==> config.mk <==
export PLATFORM = asap7
export DESIGN_NAME = ms_timer_bank
export DESIGN_NICKNAME = d
export VERILOG_FILES = /design/src/rtl/timer_pkg.sv /design/src/rtl/ms_timer_channel.sv /design/src/rtl/ms_timer_bank.sv
export SDC_FILE = /design/constraint.sdc
export NUM_CORES = 1
export LEC_CHECK = 0
export BUFFER_PORTS_ARGS = -buffer_cell BUFx4_ASAP7_75t_R
export CAP_MARGIN = 30
export CELL_PAD_IN_SITES_DETAIL_PLACEMENT = 2
export CELL_PAD_IN_SITES_GLOBAL_PLACEMENT = 2
export CORE_AREA = 1.2 1.2 20.3 20.5
export CORNER = WC
export DETAILED_ROUTE_END_ITERATION = 10
export DIE_AREA = 0 0 21.5 21.7
export GPL_TIMING_DRIVEN = 0
export PLACE_DENSITY = 0.87
export SETUP_SLACK_MARGIN = 20.0
export SKIP_LAST_GASP = 1
export SLEW_MARGIN = 20
export SYNTH_ARGS = -nofsm -noshare
export SYNTH_HDL_FRONTEND = slang
export SYNTH_SLANG_ARGS = --single-unit
export TNS_END_PERCENT = 50
==> constraint.sdc <==
# times in ps, capacitances in fF
create_clock -name clk -period 602 [get_ports clk]
set_input_delay 120.4 -clock clk [delete_from_list [all_inputs] [get_ports clk]]
set_output_delay 120.4 -clock clk [all_outputs]
set_load 0.5 [all_outputs]
==> src/rtl/timer_pkg.sv <==
// Shared types and helpers for the millisecond timer bank.
package timer_pkg;

    // Channel FSM states: a channel is either parked or counting down.
    typedef enum logic {
        CH_IDLE = 1'b0,
        CH_RUN  = 1'b1
    } ch_state_t;

    // Prescaler width: enough bits for 0..freq_khz-1, never narrower than 1 bit.
    function automatic int pre_width(input int freq_khz);
        int w;
        w = $clog2(freq_khz);
        return (w < 1) ? 1 : w;
    endfunction

endpackage

==> src/rtl/ms_timer_channel.sv <==
// One countdown channel: IDLE/RUN FSM plus count, reload and mode registers.
// Priority of simultaneous events is start > stop > tick.
module ms_timer_channel
    import timer_pkg::*;
#(
    parameter int CNT_W = 16
) (
    input  logic             clk,
    input  logic             rst_n,
    input  logic             tick,
    input  logic             start,
    input  logic             stop,
    input  logic             periodic,
    input  logic [CNT_W-1:0] load,
    output logic             busy,
    output logic             expire,
    output logic [CNT_W-1:0] count
);

    localparam logic [CNT_W-1:0] ONE = CNT_W'(1);

    ch_state_t        state_reg, state_next;
    logic [CNT_W-1:0] count_reg, count_next;
    logic [CNT_W-1:0] reload_reg, reload_next;
    logic             periodic_reg, periodic_next;
    logic             expire_reg, expire_next;

    // State and datapath registers; reset parks the channel with everything cleared.
    always_ff @(posedge clk or negedge rst_n) begin
        if (!rst_n) begin
            state_reg    <= CH_IDLE;
            count_reg    <= '0;
            reload_reg   <= '0;
            periodic_reg <= 1'b0;
            expire_reg   <= 1'b0;
        end else begin
            state_reg    <= state_next;
            count_reg    <= count_next;
            reload_reg   <= reload_next;
            periodic_reg <= periodic_next;
            expire_reg   <= expire_next;
        end
    end

    // Next state and datapath: start wins over stop, stop wins over the ms tick.
    always_comb begin
        state_next    = state_reg;
        count_next    = count_reg;
        reload_next   = reload_reg;
        periodic_next = periodic_reg;
        expire_next   = 1'b0;
        if (start) begin
            if (load == '0) begin
                // A zero-length delay expires immediately and never enters RUN.
                state_next  = CH_IDLE;
                count_next  = '0;
                expire_next = 1'b1;
            end else begin
                // Restarting an active run silently abandons it (no expire).
                state_next    = CH_RUN;
                count_next    = load;
                reload_next   = load;
                periodic_next = periodic;
            end
        end else if (stop) begin
            // Count is kept so the caller can read how far the run got.
            if (state_reg == CH_RUN) begin
                state_next = CH_IDLE;
            end
        end else if (tick && state_reg == CH_RUN) begin
            if (count_reg > ONE) begin
                count_next = count_reg - ONE;
            end else begin
                expire_next = 1'b1;
                if (periodic_reg) begin
                    count_next = reload_reg;
                end else begin
                    count_next = '0;
                    state_next = CH_IDLE;
                end
            end
        end
    end

    // Outputs decode registered state only, so nothing is combinational from inputs.
    always_comb begin
        busy   = (state_reg == CH_RUN);
        expire = expire_reg;
        count  = count_reg;
    end

endmodule

==> src/rtl/ms_timer_bank.sv <==
// Millisecond timer bank: shared prescaler feeding NUM_CH countdown channels.
module ms_timer_bank
    import timer_pkg::*;
#(
    parameter int FREQ_KHZ = 50000,
    parameter int NUM_CH   = 4,
    parameter int CNT_W    = 16
) (
    input  logic                    clk,
    input  logic                    rst_n,
    input  logic                    tick_en,
    output logic                    msec_tick,
    input  logic [NUM_CH-1:0]       ch_start,
    input  logic [NUM_CH-1:0]       ch_stop,
    input  logic [NUM_CH-1:0]       ch_periodic,
    input  logic [NUM_CH*CNT_W-1:0] ch_load,
    output logic [NUM_CH-1:0]       ch_busy,
    output logic [NUM_CH-1:0]       ch_expire,
    output logic [NUM_CH*CNT_W-1:0] ch_count
);

    localparam int               PRE_W    = pre_width(FREQ_KHZ);
    localparam logic [PRE_W-1:0] PRE_LAST = PRE_W'(FREQ_KHZ - 1);

    logic [PRE_W-1:0] pre_cnt_reg;
    logic             msec_tick_reg;

    // Free-running prescaler; full-equality wrap so non-power-of-two rates are exact.
    // Channel starts never touch it, so a channel's first ms is partial.
    always_ff @(posedge clk or negedge rst_n) begin
        if (!rst_n) begin
            pre_cnt_reg   <= '0;
            msec_tick_reg <= 1'b0;
        end else if (tick_en) begin
            if (pre_cnt_reg == PRE_LAST) begin
                pre_cnt_reg   <= '0;
                msec_tick_reg <= 1'b1;
            end else begin
                pre_cnt_reg   <= pre_cnt_reg + PRE_W'(1);
                msec_tick_reg <= 1'b0;
            end
        end else begin
            msec_tick_reg <= 1'b0;
        end
    end

    assign msec_tick = msec_tick_reg;

    // One channel per bus slice; channel gi owns bits [gi*CNT_W +: CNT_W].
    for (genvar gi = 0; gi < NUM_CH; gi++) begin : g_ch
        ms_timer_channel #(
            .CNT_W (CNT_W)
        ) u_ch (
            .clk      (clk),
            .rst_n    (rst_n),
            .tick     (msec_tick_reg),
            .start    (ch_start[gi]),
            .stop     (ch_stop[gi]),
            .periodic (ch_periodic[gi]),
            .load     (ch_load[gi*CNT_W +: CNT_W]),
            .busy     (ch_busy[gi]),
            .expire   (ch_expire[gi]),
            .count    (ch_count[gi*CNT_W +: CNT_W])
        );
    end

endmodule
# ---- Word-level counts from Yosys, hierarchy flattened
# Cells that the tools add are included.
dict set report totals {
  inputBits 79
  out_inout_bits 73
  regBits 157
}
dict set report op_classes {
  n_eq_ne 13
  add_sub_neg 5
  magnitude_cmp 4
  reduce_logical 28
  n_bitwise 4
  muxes 71
}
# op count
set ops {}
lappend ops {{$mux 16} 25}
lappend ops {{$gt 16x1->1 const B} 4}
lappend ops {{$logic_not 16->1} 4}
lappend ops {{$sub 16x1->16 const B} 4}
lappend ops {{$mux 1} 46}
lappend ops {{$ne 3x3->1 const B} 8}
lappend ops {{$add 16x1->16 const B} 1}
lappend ops {{$eq 16x16->1 const B} 1}
lappend ops {{$reduce_and 2->1} 8}
lappend ops {{$reduce_and 3->1} 4}
lappend ops {{$reduce_bool 3->1} 4}
lappend ops {{$ne 2x2->1 const B} 4}
lappend ops {{$reduce_bool 2->1} 4}
lappend ops {{$logic_and 1x1->1} 4}
lappend ops {{$not 1->1} 4}

# ---- Depth between registers and ports, before layout
dict set report depth {
  word_depth 5
  depth_mapped 8
}

# ---- Hierarchy
# A second synthesis with hierarchy kept.
dict set report unflattened {
  hier_cells 1010
  area_unflattened_um2 144.502
}
# module area_per_inst_um2 cells_per_inst instances
set by_module_without_submodules {}
lappend by_module_without_submodules {{ms_timer_channel (g_ch[0].u_ch ...)} 32.776 230 3}
lappend by_module_without_submodules {{ms_timer_channel (g_ch[3].u_ch)} 33.170 236 1}
lappend by_module_without_submodules {ms_timer_bank 13.005 84 1}

# ---- Worst setup path before layout
# Ideal clock, no wire load.
dict set report synth_timing {
  path_kind {reg2reg}
  start {reg pre_cnt_reg[4]}
  end {reg pre_cnt_reg[13]}
  path_stages_with_launch 6
  synth_period_minus_slack_ps 478.9
  required_ps 567.8
  t_arrival_ps 444.7
  slack_ps 123.1
  setup_ps 34.2
  path_cell_list {DFFASRHQNx1 -> OR3x1 -> OR5x1 -> OR5x1 -> OR3x1 -> XOR2x2}
}
dict set report synth_between {
  elab_chain_cells 2
  word_cells_on_any_way 3
  classes_between {add/sub (1); eq/ne (1); mux (1)}
}
# element line
set synth_rtl {}
lappend synth_rtl {{from (decl)} ms_timer_bank.sv:25} ;# logic [PRE_W-1:0] pre_cnt_reg;
lappend synth_rtl {{from (signal assigned)} ms_timer_bank.sv:39} ;# pre_cnt_reg <= pre_cnt_reg + PRE_W'(1);
lappend synth_rtl {{$add 16x1->16 or $eq 16x16->1 (tied branches)} {ms_timer_bank.sv:39, ms_timer_bank.sv:35}}
lappend synth_rtl {{$mux 16 *} ms_timer_bank.sv:35} ;# if (pre_cnt_reg == PRE_LAST) begin
# Mark *: on every way between the ends. The rest lies on a longest branch, timed or not.
# A chain may end at the register's enable or synchronous reset.

# ---- Worst setup path in the final report
dict set report layout_timing {
  start {reg g_ch[3].u_ch.count_reg[8]}
  end {reg g_ch[3].u_ch.count_reg[6]}
}
dict set report layout_between {
  elab_chain_cells 5
}
# element line
set layout_rtl {}
lappend layout_rtl {{from (decl)} ms_timer_channel.sv:23} ;# logic [CNT_W-1:0] count_reg, count_next;
lappend layout_rtl {{from (signal assigned)} ms_timer_channel.sv:38} ;# count_reg <= count_next;
lappend layout_rtl {{$gt 16x1->1} ms_timer_channel.sv:71} ;# if (count_reg > ONE) begin
lappend layout_rtl {{$mux 16} ms_timer_channel.sv:71}
lappend layout_rtl {{$mux 16} ms_timer_channel.sv:70} ;# end else if (tick && state_reg == CH_RUN) begin
lappend layout_rtl {{$mux 16} ms_timer_channel.sv:65} ;# end else if (stop) begin
lappend layout_rtl {{$mux 16} ms_timer_channel.sv:52} ;# if (start) begin
# No other way between the ends. The select of a mux whose other input is x is not followed.

==> results.sh <==
export IMPL_dp_worst_setup_slack_ps=58.8
export IMPL_grt_ovfl_total=0
export IMPL_vias_per_inst=7.33
export IMPL_number_of_flip_flops_and_latches_in_the_synthesized_netlist=157
export IMPL_cts_buffers_inserted=17
export IMPL_cp_most_frequent_cell="AND4x1_ASAP7_75t_R"
export IMPL_critical_path_top_delay_family="simple AND/OR/NAND/NOR gates"
export IMPL_netlist_top_cells_count="DFFASRHQNx1_ASAP7_75t_R, INVx1_ASAP7_75t_R, AO21x1_ASAP7_75t_R"
export IMPL_globalplace_congestion=0.568
export IMPL_fmaxAchievable_ghz=1.89
export IMPL_syn_instance_count=1014
export IMPL_top_level_ports=152
export IMPL_final_hold_viol_count=0
export IMPL_routed_wl_m3_um=1980
export IMPL_fp_dieArea_um2=467
export IMPL_hold_buffers=1
export IMPL_start_util_pct=38.9
export IMPL_register_clock_pin_slew_on_the_reported_worst_setup_and_hold_paths_ps=25
export IMPL_worst_pin_slew_ps=154
export IMPL_power_leakage_nw=1650
export IMPL_crit_path_end_kind="flip-flop"
export IMPL_antenna_cells_inserted=0
export IMPL_first_pass_iters=4
export IMPL_worstSetupStartpoint="g_ch[3].u_ch.count[8]"
export IMPL_dp_hpwl_um=2950
export IMPL_net_switching_power_mw=0.203
export IMPL_worst_ep_arrival_time_ps=620
export IMPL_totalPowerFinal_mw=0.650
export IMPL_drt_first_iter_violations=227
export IMPL_final_cells=1495
export IMPL_grt_setup_unrepaired="no"
export IMPL_vdd_ir_drop_worst_mv=1.98
export IMPL_layout_min_cycle_time_ps=528
export IMPL_worst_r2r_startpoint="g_ch[3].u_ch.count[8]"
export IMPL_cts_repair_resize_count=0
export IMPL_die_x_um=21.5
export IMPL_m4_wire_length_um=291
export IMPL_path_cells="AND4x1, AND4x1, NAND2x1, OR3x1, OAI21x1"
export IMPL_share_of_layout_cells_above_drive_strength_1_pct=31.7
export IMPL_slew_limit_headroom_pct=51.8
export IMPL_crit_required_ps=694
export IMPL_port_buffer_count=150
export IMPL_core_um2=359
export IMPL_clk_network_pwr_share_pct=35.4
export IMPL_routed_wire_length_per_instance_um=2.59
export IMPL_setup_violations_final=0
export IMPL_fin_tns_setup_ps=0
export IMPL_synth_cell_area_um2=140
export IMPL_clock_latency_on_the_worst_skew_pair_ps=128
export IMPL_min_path_type="input pin to async pin"
export IMPL_synth_top_cells_by_area="DFFASRHQNx1_ASAP7_75t_R, AO21x1_ASAP7_75t_R, NOR2x1_ASAP7_75t_R"
export IMPL_ys_warn_count=1
export IMPL_critical_path_n_buffers_inverters=0
export IMPL_netSwitchingFraction_pct=31.1
export IMPL_vertical_die_dimension_um=21.7
export IMPL_grt_use_total_pct=10.0
export IMPL_num_fill_cells=2340
export IMPL_tritoncts="done"
export IMPL_drc_errors=0
export IMPL_slowest_stage="DFFASRHQNx1_ASAP7_75t_R"
export IMPL_drv_max_cap_violation_count=0
export IMPL_outcome="completed"
export IMPL_synthToLayoutAreaGrowth_pct=23.5
export IMPL_ys_flop_type="DFFASRHQNx1_ASAP7_75t_R"
export IMPL_power_per_cell_area_nw_per_um2=3770
export IMPL_timing_max_transition_violations_final=0
export IMPL_power_share_combinational_pct=24.2
export IMPL_grt_pass1_wl_um=5980
export IMPL_row_count=70
export IMPL_postLayoutCoreUtil_pct=48.0
export IMPL_cts_path_max_buffers=2
export IMPL_setup_worst_path_class="flip-flop to flip-flop"
export IMPL_synthesis_area_per_instance_um2=0.138
export IMPL_async_reset_ff_share_pct=100
export IMPL_m2_wl_um=1480
export IMPL_multi_input_area_um2=68.5
export IMPL_clock_sink_count=157
export IMPL_post_synth_top_area_cell="DFFASRHQNx1_ASAP7_75t_R"
export IMPL_whs_ps=19.2
export IMPL_routed_wirelength_um=3870
export IMPL_synthDominantCellAreaShare_pct=42.6
export IMPL_crit_path_max_incr_delay_ps=119
export IMPL_place_detailed_instances=1462
export IMPL_crit_fanout=10
export IMPL_power_internal_mw=0.446
export IMPL_finalCritPeriodShare_pct=87.7
export IMPL_vias_in_the_first_global_route=10800
export IMPL_layout_net_count=1421
export IMPL_post_route_worst_setup_slack_ps=73.8
export IMPL_most_numerous_cell_in_the_yosys_netlist="DFFASRHQNx1_ASAP7_75t_R"
export IMPL_register_area_um2=59.5
export IMPL_final_antenna_net_count=0
export IMPL_synth_seq_area_share_pct=42.6
export IMPL_timing_critical_path_from_type="flip-flop"
export IMPL_placement_cell_area_um2=167
export IMPL_dr_total_vias=11000
export IMPL_p_seq_share_pct=40.3
export IMPL_postCtsSetupBuffers=0
export IMPL_grt_max_degree=59
export IMPL_fin_skew_ps=9.10
export IMPL_clock_root_buffer="BUFx4_ASAP7_75t_R"
export IMPL_stdcell_area_um2=173
export IMPL_yosys_cell_types_count=38
export IMPL_htree_levels=4
-- routing by layer --
layer | track usage (%) | vias to the layer above | share of wire (%)
M1 | - | 3994 | -
M5 | 2.53 | 0 | 2.9
M6 | 0 | 0 | 0
M3 | 21.3 | 577 | 51
M7 | 0 | - | 0
M4 | 2.06 | 107 | 7.5
M2 | 22.8 | 6281 | 38
-- path summary, 6_finish.rpt --
kind | endpoint | slack [ps] | cells after the start
max | g_ch[3].u_ch.count[6] | 74 | 5
min | pre_cnt_reg[11] | 19 | 2
max reg2reg | g_ch[3].u_ch.count[6] | 74 | 5
min reg2reg | g_ch[3].u_ch.count[7] | 79 | 1
max in group asynchronous | g_ch[1].u_ch.count[4] | 452 | 3
min in group clk | g_ch[0].u_ch.periodic_reg | 34 | 2
-- cells by family (layout without fill, tap and decap cells) --
group | count (synthesis) | count (layout) | synth area share, %
simple gates | 340 | 340 | 22.8
compound gates | 265 | 265 | 21.3
buf+inv | 208 | 393 | 8.33
flops | 157 | 157 | 42.6
xor+xnor | 43 | 43 | 4.94
other cells | 1 | 157 | 0.0313
-- power groups by stage --
stage / clock (mW) / sequential (mW) / combinational (mW)
floorplan: 0 / 0.261 / 0.106
global placement: 0 / 0.266 / 0.153
detailed placement: 0 / 0.266 / 0.157
CTS: 0.233 / 0.262 / 0.158
global route: 0.242 / 0.265 / 0.166
finish: 0.230 / 0.262 / 0.158
-- worst reg2reg max path: stages (launching register included) --
cell and delay (ps):
DFFASRHQNx1_ASAP7_75t_R 119, AND4x1_ASAP7_75t_R 98, AND4x1_ASAP7_75t_R 93, NAND2x1_ASAP7_75t_R 75, OR3x1_ASAP7_75t_R 82, OAI21x1_ASAP7_75t_R 26
-- final cells by class --
class                      count  area share (%)
tap                          140            2.37
inverter                     133            3.40
timing repair buffer         153            9.48
sequential                   157            34.5
tie                          157            3.98
buffer                        75            3.35
clock inverter                 9           0.608
multi-input combinational    648            39.7
clock buffer                  23            2.64
-- cells in the final DEF (no fill, tap or decap), drive strengths merged, types with 16 or more instances in the layout --
cell	instances
TIEHI	157
OA211	28
AO21	114
NOR2	92
OR2	24
OAI21	25
AND4	36
OR4	16
AOI21	19
INV	141
NAND2	36
OR3	33
XNOR2	36
AND3	45
OA21	25
AND2	28
DFFASRHQN	157
BUF	251
(Power assumes the default switching activity.)
